$ cat src/rtl/alu_cmd_driver.sv
`timescale 1ns/1ps
// alu_cmd_driver: command FIFO, 8x32 register file and a
// small FSM that sequences one ALU operation per command.
module alu_cmd_driver #(
  parameter int DEPTH = 4
) (
  input  logic        clk,
  input  logic        reset,
  input  logic        cmd_valid,
  output logic        cmd_ready,
  input  logic [2:0]  cmd_op,
  input  logic [2:0]  cmd_rd,
  input  logic [2:0]  cmd_rs,
  input  logic [2:0]  cmd_rt,
  input  logic        wr_en,
  input  logic [2:0]  wr_addr,
  input  logic [31:0] wr_data,
  output logic [31:0] alu_a,
  output logic [31:0] alu_b,
  output logic [2:0]  alu_op,
  input  logic [31:0] alu_c,
  output logic        res_valid,
  input  logic        res_ready,
  output logic [31:0] res_data,
  output logic [2:0]  res_rd,
  output logic        res_err,
  output logic        busy
);

  localparam int AW = (DEPTH > 1) ? $clog2(DEPTH) : 1;

  typedef enum logic [1:0] {
    IDLE,
    EXEC,
    HOLD
  } state_t;

  typedef struct packed {
    logic [2:0] op;
    logic [2:0] rd;
    logic [2:0] rs;
    logic [2:0] rt;
  } cmd_t;

  state_t        state_q, state_d;
  cmd_t          fifo_q [DEPTH];
  logic [AW-1:0] wptr_q, rptr_q;
  logic [AW:0]   cnt_q;
  cmd_t          ir_q, ir_d;
  logic [31:0]   rf_q [8];

  logic        res_valid_q, res_valid_d;
  logic        res_err_q, res_err_d;
  logic [31:0] res_data_q, res_data_d;
  logic [2:0]  res_rd_q, res_rd_d;

  logic        full, empty, push, pop;
  logic        wb_en, illegal;
  logic [31:0] wb_data;
  cmd_t        cmd_in;

  assign full      = (cnt_q == (AW+1)'(DEPTH));
  assign empty     = (cnt_q == '0);
  assign cmd_ready = !full && reset;
  assign push      = cmd_valid && cmd_ready;
  assign cmd_in    = '{op: cmd_op, rd: cmd_rd, rs: cmd_rs, rt: cmd_rt};

  assign illegal = ir_q.op[2] & ir_q.op[1];
  assign wb_data = illegal ? 32'd0 : alu_c;

  assign res_valid = res_valid_q;
  assign res_err   = res_err_q;
  assign res_data  = res_data_q;
  assign res_rd    = res_rd_q;
  assign busy      = (state_q != IDLE) || !empty;

  // FIFO payload storage; pointers alone define what is live
  always_ff @(posedge clk) begin
    if (push) fifo_q[wptr_q] <= cmd_in;
  end

  // FIFO pointers and occupancy
  always_ff @(posedge clk or negedge reset) begin
    if (!reset) begin
      wptr_q <= '0;
      rptr_q <= '0;
      cnt_q  <= '0;
    end else begin
      if (push) wptr_q <= wptr_q + 1'b1;
      if (pop)  rptr_q <= rptr_q + 1'b1;
      case ({push, pop})
        2'b10:   cnt_q <= cnt_q + 1'b1;
        2'b01:   cnt_q <= cnt_q - 1'b1;
        default: cnt_q <= cnt_q;
      endcase
    end
  end

  // Register file: writeback is applied last so it beats a
  // same-cycle direct load to the same register; r0 is never written
  always_ff @(posedge clk or negedge reset) begin
    if (!reset) begin
      for (int i = 0; i < 8; i++) rf_q[i] <= '0;
    end else begin
      if (wr_en && wr_addr != 3'd0)
        rf_q[wr_addr] <= wr_data;
      if (wb_en && ir_q.rd != 3'd0)
        rf_q[ir_q.rd] <= wb_data;
    end
  end

  // State, instruction and result registers
  always_ff @(posedge clk or negedge reset) begin
    if (!reset) begin
      state_q     <= IDLE;
      ir_q        <= '0;
      res_valid_q <= 1'b0;
      res_err_q   <= 1'b0;
      res_data_q  <= '0;
      res_rd_q    <= '0;
    end else begin
      state_q     <= state_d;
      ir_q        <= ir_d;
      res_valid_q <= res_valid_d;
      res_err_q   <= res_err_d;
      res_data_q  <= res_data_d;
      res_rd_q    <= res_rd_d;
    end
  end

  // Next state, FIFO pop, ALU drive and result capture
  always_comb begin
    state_d     = state_q;
    ir_d        = ir_q;
    pop         = 1'b0;
    wb_en       = 1'b0;
    res_valid_d = res_valid_q;
    res_err_d   = res_err_q;
    res_data_d  = res_data_q;
    res_rd_d    = res_rd_q;
    alu_a       = '0;
    alu_b       = '0;
    alu_op      = '0;
    unique case (state_q)
      IDLE: begin
        if (!empty) begin
          pop     = 1'b1;
          ir_d    = fifo_q[rptr_q];
          state_d = EXEC;
        end
      end
      EXEC: begin
        alu_a       = rf_q[ir_q.rs];
        alu_b       = rf_q[ir_q.rt];
        alu_op      = illegal ? 3'd0 : ir_q.op;
        wb_en       = 1'b1;
        res_data_d  = wb_data;
        res_rd_d    = ir_q.rd;
        res_err_d   = illegal;
        res_valid_d = 1'b1;
        state_d     = HOLD;
      end
      HOLD: begin
        if (res_valid_q && res_ready) begin
          res_valid_d = 1'b0;
          if (!empty) begin
            pop     = 1'b1;
            ir_d    = fifo_q[rptr_q];
            state_d = EXEC;
          end else begin
            state_d = IDLE;
          end
        end
      end
      default: state_d = IDLE;
    endcase
  end

endmodule

$ cat config.mk
export PLATFORM = ihp-sg13g2
export DESIGN_NAME = alu_cmd_driver
export DESIGN_NICKNAME = d
export VERILOG_FILES = /design/src/rtl/alu_cmd_driver.sv
export SDC_FILE = /design/constraint.sdc
export NUM_CORES = 1
export LEC_CHECK = 0
export BUFFER_PORTS_ARGS = -buffer_cell sg13g2_buf_2
export CAP_MARGIN = 40
export CORE_ASPECT_RATIO = 1.2
export CORE_MARGIN = 22
export CORE_UTILIZATION = 35
export DETAILED_ROUTE_END_ITERATION = 10
export PLACE_DENSITY_LB_ADDON = 0.12
export REMOVE_ABC_BUFFERS = 1
export SYNTH_ARGS = -nofsm -noshare
export SYNTH_HDL_FRONTEND = slang
export SYNTH_SLANG_ARGS = --single-unit
$ cat constraint.sdc
create_clock -name clk -period 2.83 [get_ports clk]
set_input_delay 0.1415 -clock clk [delete_from_list [all_inputs] [get_ports clk]]
set_output_delay 0.1415 -clock clk [all_outputs]
set_load 0.03 [all_outputs]
$ cat ihp-sg13g2_excerpts/config.mk
# Excerpt of ihp-sg13g2/config.mk
# The design's config.mk overrides what is set with ?=.
export DONT_USE_CELLS += \
sg13g2_lgcp_1 \
sg13g2_sighold \
sg13g2_slgcp_1 \
sg13g2_dfrbp_2
export CORE_MARGIN ?= 17.5
export PLACE_DENSITY ?= 0.65
export MIN_ROUTING_LAYER    ?= Metal2
export MAX_ROUTING_LAYER    ?= Metal5
$ cat ihp-sg13g2_excerpts/tech.lef
# Excerpt of ihp-sg13g2/lef/sg13g2_tech.lef
LAYER Metal1
  TYPE ROUTING ;
  DIRECTION HORIZONTAL ;
  PITCH 0.42 ;
  WIDTH 0.16 ;
END Metal1
LAYER Metal2
  TYPE ROUTING ;
  DIRECTION VERTICAL ;
  PITCH 0.48 ;
  WIDTH 0.20 ;
END Metal2
LAYER Metal3
  TYPE ROUTING ;
  DIRECTION HORIZONTAL ;
  PITCH 0.42 ;
  WIDTH 0.20 ;
END Metal3
LAYER Metal4
  TYPE ROUTING ;
  DIRECTION VERTICAL ;
  PITCH 0.48 ;
  WIDTH 0.20 ;
END Metal4
LAYER Metal5
  TYPE ROUTING ;
  DIRECTION HORIZONTAL ;
  PITCH 0.42 ;
  WIDTH 0.20 ;
END Metal5
# Excerpt of ihp-sg13g2/lef/sg13g2_stdcell.lef
SITE CoreSite
  CLASS CORE ;
  SIZE 0.48 BY 3.78 ;
END CoreSite
$ cat ihp-sg13g2_excerpts/setRC.tcl
# Excerpt of ihp-sg13g2/setRC.tcl
# kohm/um and pF/um, for estimates until the routed wires are extracted.
set_layer_rc -layer Metal2 -resistance 2.53519E-03 -capacitance 1.69121E-04
set_layer_rc -layer Metal3 -resistance 1.54329E-03 -capacitance 1.82832E-04
set_layer_rc -layer Metal4 -resistance 6.31424E-04 -capacitance 1.66454E-04
set_layer_rc -layer Metal5 -resistance 6.84051E-04 -capacitance 8.57431E-05
set_wire_rc -signal -resistance 2.07259E-03 -capacitance 1.73072E-04
set_wire_rc -clock -resistance 2.48603E-03 -capacitance 1.44812E-04
$ cat ihp-sg13g2_excerpts/cells.lib
/* Parts of the Liberty data used for synthesis and timing (excerpt, values as in the source).
   Cells: for some kinds of gate, the type with the most instances after synthesis of run 1. It also
   covers part of the worst setup path after layout of run 1. Delay tables are given for some arcs
   of that path. Further tables are examples, with their first few index points only. Other cells,
   attributes and tables are omitted. */
/* ihp-sg13g2/lib/sg13g2_stdcell_typ_1p20V_25C.lib */
library (sg13g2_stdcell_typ_1p20V_25C) {
  delay_model : table_lookup;
  capacitive_load_unit (1,pf);
  leakage_power_unit : "1pW";
  time_unit : "1ns";
  voltage_unit : "1V";
  nom_temperature : 25;
  nom_voltage : 1.2;
  operating_conditions (sg13g2_stdcell_typ_1p20V_25C) {
    process : 1;
    temperature : 25;
    voltage : 1.2;
  }
  power_lut_template (POWER_7x7ds1) {
    variable_1 : input_transition_time;
    variable_2 : total_output_net_capacitance;
  }
  lu_table_template (TIMING_DELAY_7x7ds1) {
    variable_1 : input_net_transition;
    variable_2 : total_output_net_capacitance;
  }
  power_lut_template (passive_POWER_7x1ds1) {
    variable_1 : input_transition_time;
  }
  cell (sg13g2_a21oi_1) {
    area : 9.072;
    cell_leakage_power : 114.477;
    pin (Y) {
      direction : "output";
      function : "!((A1*A2)+B1)";
      max_capacitance : 0.3;
    }
    pin (A1) {
      direction : "input";
      capacitance : 0.00301392;
    }
    pin (A2) {
      direction : "input";
      capacitance : 0.00304949;
    }
    pin (B1) {
      direction : "input";
      capacitance : 0.00287829;
    }
  }
  cell (sg13g2_buf_2) {
    area : 9.072;
    pin (X) {
      direction : "output";
      function : "A";
      max_capacitance : 0.6;
      timing () {
        related_pin : "A";
        timing_sense : positive_unate;
        timing_type : combinational;
        cell_fall (TIMING_DELAY_7x7ds1) {
          index_1 ("0.0186, 0.0966, 0.174, 0.3294, 0.6408, 1.263, 2.5074");
          index_2 ("0.001, 0.0468, 0.078, 0.1296, 0.216, 0.36, 0.6");
          values ( \
            "0.0610477, 0.122568, 0.157706, 0.215185, 0.311077, 0.470558, 0.736255", \
            "0.0973287, 0.160149, 0.195372, 0.252816, 0.348678, 0.508213, 0.773823", \
            "0.121182, 0.185907, 0.221283, 0.278717, 0.374545, 0.533945, 0.799671", \
            "0.154834, 0.224317, 0.259635, 0.317004, 0.4127, 0.572011, 0.837483", \
            "0.200369, 0.278554, 0.314848, 0.371552, 0.466412, 0.625818, 0.890958", \
            "0.25536, 0.348347, 0.386094, 0.442896, 0.537948, 0.696205, 0.961124", \
            "0.323575, 0.436744, 0.478766, 0.539276, 0.635419, 0.794093, 1.05872" \
          );
        }
      }
    }
    pin (A) {
      direction : "input";
      capacitance : 0.00261926;
    }
  }
  cell (sg13g2_dfrbpq_1) {
    area : 48.9888;
    cell_leakage_power : 510.516;
    pin (Q) {
      direction : "output";
      function : "IQ";
      max_capacitance : 0.3;
    }
    pin (CLK) {
      direction : "input";
      capacitance : 0.00276968;
      internal_power () {
        rise_power (passive_POWER_7x1ds1) {
          index_1 ("0.0186, 0.0966, 0.174");
          values ( \
            "0.0110468, 0.0106605, 0.0106869" \
          );
        }
      }
    }
    pin (D) {
      direction : "input";
      capacitance : 0.00141962;
    }
    pin (RESET_B) {
      direction : "input";
      capacitance : 0.00508666;
    }
    ff (IQ,IQN) {
      clear : "RESET_B'";
      clocked_on : "CLK";
      next_state : "D";
    }
  }
  cell (sg13g2_mux2_1) {
    area : 18.144;
    cell_leakage_power : 246.339;
    pin (X) {
      direction : "output";
      function : "(!S*A0)+(S*A1)";
      max_capacitance : 0.3;
      internal_power () {
        related_pin : "S";
        rise_power (POWER_7x7ds1) {
          index_1 ("0.0186, 0.0966, 0.174");
          index_2 ("0.001, 0.0234, 0.039");
          values ( \
            "0.00907677, 0.00945737, 0.00948487", \
            "0.00898543, 0.00934673, 0.00940513", \
            "0.00895423, 0.00924473, 0.00930633" \
          );
        }
      }
    }
    pin (A0) {
      direction : "input";
      capacitance : 0.00278055;
    }
    pin (A1) {
      direction : "input";
      capacitance : 0.00288461;
    }
    pin (S) {
      direction : "input";
      capacitance : 0.00505031;
    }
  }
  cell (sg13g2_nor3_1) {
    area : 9.072;
    pin (Y) {
      direction : "output";
      function : "!(A+B+C)";
      max_capacitance : 0.3;
      timing () {
        related_pin : "B";
        timing_sense : negative_unate;
        timing_type : combinational;
        cell_fall (TIMING_DELAY_7x7ds1) {
          index_1 ("0.0186, 0.0966, 0.174, 0.3294, 0.6408, 1.263, 2.5074");
          index_2 ("0.001, 0.0234, 0.039, 0.0648, 0.108, 0.18, 0.3");
          values ( \
            "0.0273602, 0.0768107, 0.110157, 0.165141, 0.257053, 0.410222, 0.665257", \
            "0.0555303, 0.123415, 0.159222, 0.215354, 0.307246, 0.460181, 0.715334", \
            "0.071386, 0.158705, 0.200644, 0.26168, 0.356224, 0.509528, 0.764505", \
            "0.0924749, 0.211859, 0.265388, 0.339547, 0.445844, 0.605727, 0.861685", \
            "0.12004, 0.28928, 0.362413, 0.460102, 0.592818, 0.779161, 1.054", \
            "0.152371, 0.3957, 0.500718, 0.635132, 0.816247, 1.05449, 1.38434", \
            "0.185397, 0.52852, 0.68235, 0.879703, 1.13179, 1.46298, 1.8961" \
          );
        }
      }
    }
    pin (A) {
      direction : "input";
      capacitance : 0.00301098;
    }
    pin (B) {
      direction : "input";
      capacitance : 0.00302226;
    }
    pin (C) {
      direction : "input";
      capacitance : 0.00289876;
    }
  }
}
======== Yosys cells after proc, flatten, opt, wreduce, memory -nomap -nowiden ========
Memory sizes are Yosys's and may differ from the RTL's.
Index checks and enable logic that the tools add are counted.
operators by class
  bitwise gates (word level) .............. 5
  equality and inequality tests ........... 7
  mux-type cells .......................... 35
  reduce and logical (&&, ||, !) cells .... 21
  $add $sub $neg .......................... 4
  $lt $le $gt $ge ......................... 6
operators by type and width
  operator             number
  $bwmux 256           2
  $mux 256             2
  $mux 32              9
  $bmux 32 s3          2
  $demux 32 s3         2
  $mux 12              2
  $pmux 12 s2          1
  $ge 4x4->1 const B   4
  $not 3->4            4
  $lt 4x1->1 const B   2
  $reduce_bool 2->1    4
  $logic_and 1x1->1    7
  $mux 1               7
  $mux 3               2
  $pmux 2 s3           1
  $pmux 3 s2           1
  $reduce_and 2->1     3
  $reduce_bool 3->1    2
  $add 2x1->2 const B  2
  $eq 2x1->1 const B   2
  $eq 2x2->1 const B   2
  $mux 2               2
  $ne 2x2->1 const B   2
  $pmux 1 s2           2
  other kinds (8)      9
word-level totals
  memory bits (writable) .................. 48
  output and inout port bits .............. 106
  flip-flop bits (word level) ............. 314
  memories kept ........................... 1
  input port bits ......................... 84
memory list
  memory  words  bits a word  read ports  clocked after memory_dff  write ports  RTL line  text
  fifo_q  4      12           1           0                         1            46        cmd_t fifo_q [DEPTH];

======== Longest topological paths before layout ========
Gate-level depths: netlist of run 1.
  depth in word-level cells ............... 9
  mapped depth ............................ 8

======== Worst setup path after synthesis of run 1 ========
OpenSTA, ideal clock, no wires.
  path type ............................... register -> output
  from .................................... reg ir_q[5] in the netlist's numbering
  to ...................................... out alu_a[24]
  required time ........................... 2689 ps
  path slack .............................. 1629 ps
  arrival time ............................ 1060 ps
  cell stages (with the launch flop) ...... 7
  cell sequence ........................... dfrbpq_1 buf_1 buf_8 buf_4 mux4_1 nor2b_1 nor3_1
on the way
  cells in the longest elaborated chain, start to end .. 5
ends and longest elaborated chain
  what                                        RTL line  text
  from (decl)                                 49        cmd_t ir_q, ir_d;
  from (signal assigned)                      123       ir_q <= ir_d;
  $not 3->4 (not written as such)             153       alu_a = rf_q[ir_q.rs];
  $bmux 32 s3                                 153
  $mux 32 (not written as such) (2 in a row)  153
  $mux 32                                     144       unique case (state_q)
  to (decl)                                   18        output logic [31:0] alu_a,
Every way passes these cells. The select of a mux whose other input is x is not followed.

======== Final worst setup path of run 1 ========
  from .................................... reg ir_q[2] in the netlist's numbering
  to ...................................... out alu_b[27]
on the way
  cells in the longest elaborated chain, start to end .. 5
ends and longest elaborated chain
  what                                        RTL line  text
  $not 3->4 (not written as such)             154       alu_b = rf_q[ir_q.rt];
  $bmux 32 s3                                 154
  $mux 32 (not written as such) (2 in a row)  154
  $mux 32                                     144
  to (decl)                                   19        output logic [31:0] alu_b,
Every way passes these cells. The select of a mux whose other input is x is not followed.

======== Use of the excerpt's cells after synthesis of run 1 ========
instances and area
  cell                           number  area of all instances (sq um)
  mux2_1                         350     6350.4
  dfrbpq_1                       330     16166.3
  a21oi_1                        200     1814.4
  nor3_1                         71      644.1
  buf_2                          58      526.2
  types not in the excerpt (29)  809     10264.1
  total                          1818    35765.5

======== Cell delays on the worst setup path of the routed design of run 1 ========
Loads are pin plus wire capacitance. Wire resistance can move a delay away from a plain table lookup.
start of the path
  path type ............................... register -> output
  launch clock arrival .................... 0.2825 ns
arcs
  cell      pins      transitions   wire delay to the input (ns)  input slew (ns)  load (pF)  arc delay (ns)  arrival at the output (ns)
  dfrbpq_1  CLK -> Q  rise -> rise  0.0000                        0.0260           0.0553     0.3131          0.5957
  buf_1     A -> X    rise -> rise  0.0002                        0.2281           0.0694     0.3092          0.9051
  buf_1     A -> X    rise -> rise  0.0013                        0.2863           0.0552     0.2815          1.1879
  buf_1     A -> X    rise -> rise  0.0014                        0.2296           0.0654     0.2977          1.4871
  mux4_1    S0 -> X   rise -> fall  0.0025                        0.2702           0.0038     0.2927          1.7823
  nor2b_1   A -> Y    fall -> rise  0.0000                        0.0444           0.0054     0.0695          1.8518
  nor3_1    B -> Y    rise -> fall  0.0000                        0.0648           0.0042     0.0528          1.9046
  buf_2     A -> X    fall -> fall  0.0000                        0.0500           0.0342     0.1202          2.0248
end of the path
  arrival time ............................ 2.0254 ns
  required time ........................... 2.6885 ns
  path slack .............................. 0.6630 ns

==> results of run 1 <==
[sequential cells by signal, summed over array words and instances (netlist names), 3 cells and up]
name and count:
rf_q 224, fifo_q 48, res_data 32, ir_q 12, cnt_q 3, res_rd 3
[how the worst max path moves through the flow]
stage / to / slack (ps)
2_1_floorplan: rf_q[32]$_DFF_PN0_ / -2270
3_3_place_gp: rf_q[62]$_DFF_PN0_ / 830
3_5_place_dp: rf_q[38]$_DFF_PN0_ / 790
4_1_cts: alu_b[27] / 570
5_1_grt: alu_b[27] / 460
6_report: alu_b[27] / 660
[cell families after synthesis]
kind of cell              Yosys count  share of synthesized area [%]
other                               1                         0.0203
and+or+nand+nor                   475                           10.7
buffers and inverters             248                           8.55
muxes                             426                           25.9
DFF                               330                           45.2
xor gates and xnor gates            4                          0.162
AOI/OAI and AO/OA                 334                           9.48
[placed cells by master (no fill, tap or decap), types with 3 or more instances in the layout]
cell type | synthesis | final
inv_1 | 7 | 7
mux4_1 | 76 | 76
buf_16 | 7 | 58
o21ai_1 | 68 | 68
a21oi_1 | 200 | 200
nand2b_1 | 6 | 6
nor2b_1 | 68 | 68
and3_1 | 5 | 5
dfrbpq_1 | 330 | 330
nor2_1 | 193 | 193
nor2_2 | 5 | 5
nand2_2 | 3 | 3
buf_2 | 58 | 200
mux2_1 | 350 | 350
nand2_1 | 108 | 108
tiehi | 1 | 48
nor3_1 | 71 | 71
buf_1 | 97 | 252
a221oi_1 | 65 | 65
[worst max-delay path: stages (launching register included)]
cell,delay [ps]
dfrbpq_1,310
buf_1,310
buf_1,280
buf_1,300
mux4_1,290
nor2b_1,70
nor3_1,50
buf_2,120
[layer usage]
layer,GRT usage (%),up-vias
Metal5,0,-
Metal4,0.00322,0
Metal3,15.3,148
Metal2,19.5,7057
Metal1,-,7395
[power breakdown]
part / internal, mW / switching (mW) / total, mW
logic: 4.15 / 4.03 / 8.18
clock network: 2.98 / 1.54 / 4.52
registers: 9.50 / 1.16 / 10.7
total: 16.6 / 6.73 / 23.4
[cell type report]
class,instances,area (µm²),area share [%]
multi-input combinational,1239,16500,42.0
sequential,330,16200,41.1
timing repair buffer,453,3660,9.29
clock buffer,58,2630,6.68
tie,48,348,0.885
inverter,7,38.1,0.0968
==> impl_metrics.tcl, run 1 <==
set metrics [dict create \
    ioPinCount 190 \
    routedWlPerCell_um 41.1 \
    post_cts_resized 0 \
    worstPathArrival_ps 2030 \
    dpl.hpwl_um 66700 \
    n_fill_cell 6209 \
    cts_tree "built" \
    syn-cell-area_um2 35800 \
    slew_violations 0 \
    synth_cells 1818 \
    grt.overflow.total 0 \
    power_density_nw_per_um2 593 \
    post-place-ws_ps 790 \
    grt_pass1_vias 15800 \
    relSlewSlack_pct 65.1 \
    dieArea_um2 132000 \
    setup_tns_ps 0 \
    numCtsBuffers 51 \
    port_buffers 189 \
    cap_violations 0 \
    first_pass_iters 5 \
    status "complete, no violations" \
    metal3_length_um 43600 \
    htree_levels 3 \
    drv_fanout 0 \
    fp-row-count 92 \
    num_vias 14600 \
    die_w_um 336 \
    whs_endpoint "fifo_q[2][10]$_DFFE_PP_" \
    max_freq_ghz 0.461 \
    syn-mean-instance-area_um2 19.7 \
    postLayoutCoreUtil_pct 38.9 \
    clock_skew_ps 7.20 \
    fin_ws_ps 663 \
    root_buffer "buf_16" \
    synth_top_area_share_pct 45.2 \
    hold_depth 2 \
    worst_hold_path_type "primary input to register" \
    dr_wl_metal4_um 810 \
    synth_common_cells "mux2_1 (350), dfrbpq_1 (330), a21oi_1 (200)" \
    core_um2 101000 \
    grt_max_degree 9 \
    grt_pass1_wl_um 129000 \
    period_needed_ps 2170 \
    num_antenna_cells 0 \
    areaGrowthSynthToFinish_pct 10.1 \
    yosysSeqAreaShare_pct 45.2 \
    gp_congestion 0.521 \
    power.total_mw 23.4 \
    ir_drop_v 0.00721 \
    hold-worst-slack_ps 77.9 \
    place_inst 2077 \
    fin_cells 2135 \
    setup_violations 0 \
    dpl_cell_area_um2 36700 \
    synth_ff_type "dfrbpq_1" \
    grt_usage_pct 8.61 \
    rsz0062_at_grt "no" \
    critPathCaptureType "primary output" \
    yosys.area.top_type "dfrbpq_1" \
    routed_wl_um 87800 \
    clk_path_buf_depth 3 \
    worstPathRequired_ps 2690 \
    drt_iter0_markers 587 \
    hold_viol_final 0 \
    worstMarginPinSlew_ps 876 \
    r2r_cells 6 \
    rrSetupSlack_ps 800 \
    r2r_end "rf_q[52]$_DFF_PN0_" \
    topRoutingLayerUsed "Metal4" \
    leakagePower_nw 4130 \
    ctsHoldBuffers 0 \
    synth_area_leaders "dfrbpq_1 (45%), mux2_1 (18%), mux4_1 (8.1%), a21oi_1 (5.1%), nor2_1 (3.9%)" \
    critical_path.max_fanout 8 \
    initial_core_util_pct 35.3 \
    tapCellCount 0 \
    yosysMostFrequentCell "mux2_1" \
    final_layout_size_suffix_gt1_share_pct 12.7 \
    wl_metal2_um 43400 \
    ant_nets 0 \
    worstSkewPairLatency_ps 290 \
    rr_startpoint "state_q[1]$_DFFE_PN0P_" \
    viasPerCell 6.84 \
    finalNetCount 2214 \
    cp-startpoint "ir_q[2]$_DFFE_PN0P_" \
    cts_setup_buffers 0 \
    fin_crit_sh_pct 76.6 \
    postSynthRegisterBits 330 \
    worstSetupPathType "register to primary output" \
    ys_warn_count 1 \
    cts.sinks 330 \
    cp-start-kind "register" \
    synthDistinctLibCells 34 \
    holdCritStartpoint "cmd_op[1]" \
    drc_errors 0 \
    antenna_found_initial 0 \
    fin_area_um2 39400 \
    die_h_um 394 \
    path_clk_slew_ps 30 \
]
Power figures use the tool's default switching activity.
==> run 2, diff against run 1 <==
--- a/config.mk
+++ b/config.mk
@@ -5,6 +5,7 @@
 export SDC_FILE = /design/constraint.sdc
 export NUM_CORES = 1
 export LEC_CHECK = 0
+export ABC_AREA = 1
 export BUFFER_PORTS_ARGS = -buffer_cell sg13g2_buf_2
 export CAP_MARGIN = 40
 export CORE_ASPECT_RATIO = 1.2
==> constraint.sdc (replaced) <==
create_clock -name clk -period 2.1 [get_ports clk]
set_input_delay 0.105 -clock clk [delete_from_list [all_inputs] [get_ports clk]]
set_output_delay 0.105 -clock clk [all_outputs]
set_load 0.03 [all_outputs]
==> run 2 against run 1 <==
Cell area is 7.0% higher. Clock skew up 0.67 ps. Final cell count grew 45%. First-iteration DRC count up 130%. Count of clock-buffer cells in the layout did not move. Area after synthesis rose by 1.4%. Critical path type unchanged. Critical endpoint is now alu_a[4]. Largest power group unchanged.
==> impl_metrics.tcl, run 2 <==
set metrics [dict create \
    yosys.area.top_type "dfrbpq_1" \
    area.sequential_um2 16200 \
    ant_nets 0 \
    core_um2 103000 \
    drv_fanout 0 \
    cp_num_buf_inv 5 \
    synth_top_area_share_pct 44.6 \
    ys_warn_count 1 \
    yosysSeqAreaShare_pct 44.6 \
    hold-worst-slack_ps 57.6 \
    period_needed_ps 1940 \
    initial_core_util_pct 35.2 \
    crit_cells 8 \
    worst_hold_path_type "primary input to register" \
    dr_wl_metal4_um 4880 \
    mostFrequentLayoutCell "a21oi_1" \
    first_pass_iters 5 \
    grt_pass1_vias 20200 \
    num_vias 20300 \
    clk_path_buf_depth 3 \
    multi_input_area_um2 15100 \
    worstPathArrival_ps 1840 \
    power_density_nw_per_um2 715 \
    die_w_um 338 \
    grt_usage_pct 10.4 \
    gp_congestion 0.512 \
    n_fill_cell 6579 \
    max_freq_ghz 0.514 \
    finalNetCount 3185 \
    synth_comb_area_leader "compound AO/OA/AOI/OAI gates" \
    critPathCaptureType "primary output" \
    cts_tree "built" \
    port_buffers 189 \
    antenna_found_initial 0 \
    hold_viol_final 0 \
    htree_levels 3 \
    viasPerCell 6.53 \
    critical_path.max_fanout 8 \
    rrSetupSlack_ps 190 \
    postSynthRegisterBits 330 \
    worstMarginPinSlew_ps 694 \
    clock_skew_ps 7.86 \
    areaGrowthSynthToFinish_pct 16.2 \
    numCtsBuffers 51 \
    synth_compound_area_share_pct 25.9 \
    syn-cell-area_um2 36200 \
    synth_xor_area_share_pct 0.240 \
    hold_depth 3 \
    grt.overflow.total 0 \
    metal3_length_um 50500 \
    cpMostUsedCell "buf_1" \
    root_buffer "buf_16" \
    status "complete, no violations" \
    synthDistinctLibCells 30 \
    routedWlPerCell_um 34.6 \
    synth_area_leaders "dfrbpq_1 (45%), a21oi_1 (11%), o21ai_1 (11%), nand2_1 (6.8%), nor3_1 (6.2%)" \
    path_clk_slew_ps 30 \
    rsz0062_at_grt "no" \
    fp-row-count 93 \
    ir_drop_v 0.0113 \
    power.total_mw 30.1 \
    yosys.area_share.simple_pct 15.3 \
    syn-mean-instance-area_um2 14.1 \
    drc_errors 0 \
    worstSkewPairLatency_ps 290 \
    final_cell_mix "a21oi_1 (457), o21ai_1 (424), buf_1 (346)" \
    setup_violations 0 \
    cts.sinks 330 \
    cp-start-kind "register" \
    worstSetupPathType "register to primary output" \
    dieArea_um2 134000 \
    drt_iter0_markers 1353 \
    grt_pass1_wl_um 158000 \
    routed_wl_um 108000 \
    synth_cells 2579 \
    slew_violations 0 \
    r2r_cells 9 \
    cpPeakStageDelay_ps 230 \
    dpl.hpwl_um 84400 \
    die_h_um 397 \
    synth_mux_area_share_pct 0.0501 \
    yosysMostFrequentCell "a21oi_1" \
    cap_violations 0 \
    wl_metal2_um 52100 \
    num_antenna_cells 0 \
    crit_chain "buf_1 -> inv_1 -> buf_1 -> buf_1 -> a21oi_1 -> a221oi_1 -> nor3_1 -> buf_2" \
    cpLargestDelayFamily "buffers and inverters" \
    fin_crit_sh_pct 92.6 \
    worstPathRequired_ps 2000 \
    synth_common_cells "a21oi_1 (457), o21ai_1 (424), nand2_1 (340)" \
    dpl_cell_area_um2 38100 \
    grt_max_degree 9 \
    largest_register_ffs 224 \
    cp_slowest_cell "buf_1" \
    relSlewSlack_pct 72.3 \
    largest-register "rf_q" \
    leakagePower_nw 4020 \
    ioPinCount 190 \
    fin_area_um2 42100 \
    synth_ff_type "dfrbpq_1" \
    final_layout_size_suffix_gt1_share_pct 10.8 \
    tapCellCount 0 \
]
## run 2: tightest hold or removal path, cell delays in order
cell and delay [ps]:
buf_2 60, nand2_1 70, a21oi_1 70
## run 2: cells by family (layout without fill, tap and decap cells)
kind of cell    count (synthesis)  count (layout)
compound gates                985             985
xor+xnor                        6               6
buf+inv                       577            1057
flops                         330             330
mux                             1               1
other cells                     1              48
simple gates                  679             679
## run 2: final timing paths
path / startpoint / to
max in group asynchronous: reset / rf_q[110]$_DFF_PN0_
max reg2reg: state_q[0]$_DFFE_PN0P_ / rf_q[195]$_DFF_PN0_
min in group asynchronous: reset / res_data[1]$_DFFE_PN0P_
min reg2reg: fifo_q[0][10]$_DFFE_PP_ / fifo_q[0][10]$_DFFE_PP_
max: ir_q[5]$_DFFE_PN0P_ / alu_a[4]
min: alu_c[4] / res_data[4]$_DFFE_PN0P_
## run 2: area by class of cell
type	instances	area share, %
clock buffers	58	6.24
inverters	336	4.38
multi-input cells	1671	35.8
flip-flops and latches	330	38.4
tie cells	48	0.827
repair buffers	663	14.4
## run 2: timing repair
item                                    in CTS  in global routing
endpoints found under the setup margin       0                 32
resized for setup                            0                 12
setup buffers                                0                  4
endpoints found under the hold margin       57                  1
hold buffers                                79                  1
## run 2: stage by stage
step                utilization [%]  setup slack, ps  TNS [ps]  instances
floorplan                         -            -1190   -170520       2385
global placement               37.0              350         0       2964
detailed placement             37.0              341         0       2964
CTS                            40.8             31.5         0       3101
global route                   40.9            0.463         0       3106
finish                         40.9              155         0       3106
## run 2: report_power, final
part / switching (mW) / internal, mW / total, mW
logic: 7.10 / 3.49 / 10.6
registers: 0.848 / 12.6 / 13.4
clock network: 2.11 / 4.01 / 6.12
total: 10.1 / 20.1 / 30.1
## run 2: layer usage
| layer | track usage (%) | part of all wire, % | vias up |
|---|---|---|---|
| Metal1 | - | - | 9993 |
| Metal2 | 24.5 | 48 | 9556 |
| Metal3 | 17.4 | 47 | 722 |
| Metal4 | 0.191 | 4.5 | 18 |
| Metal5 | 0 | 0.13 | - |
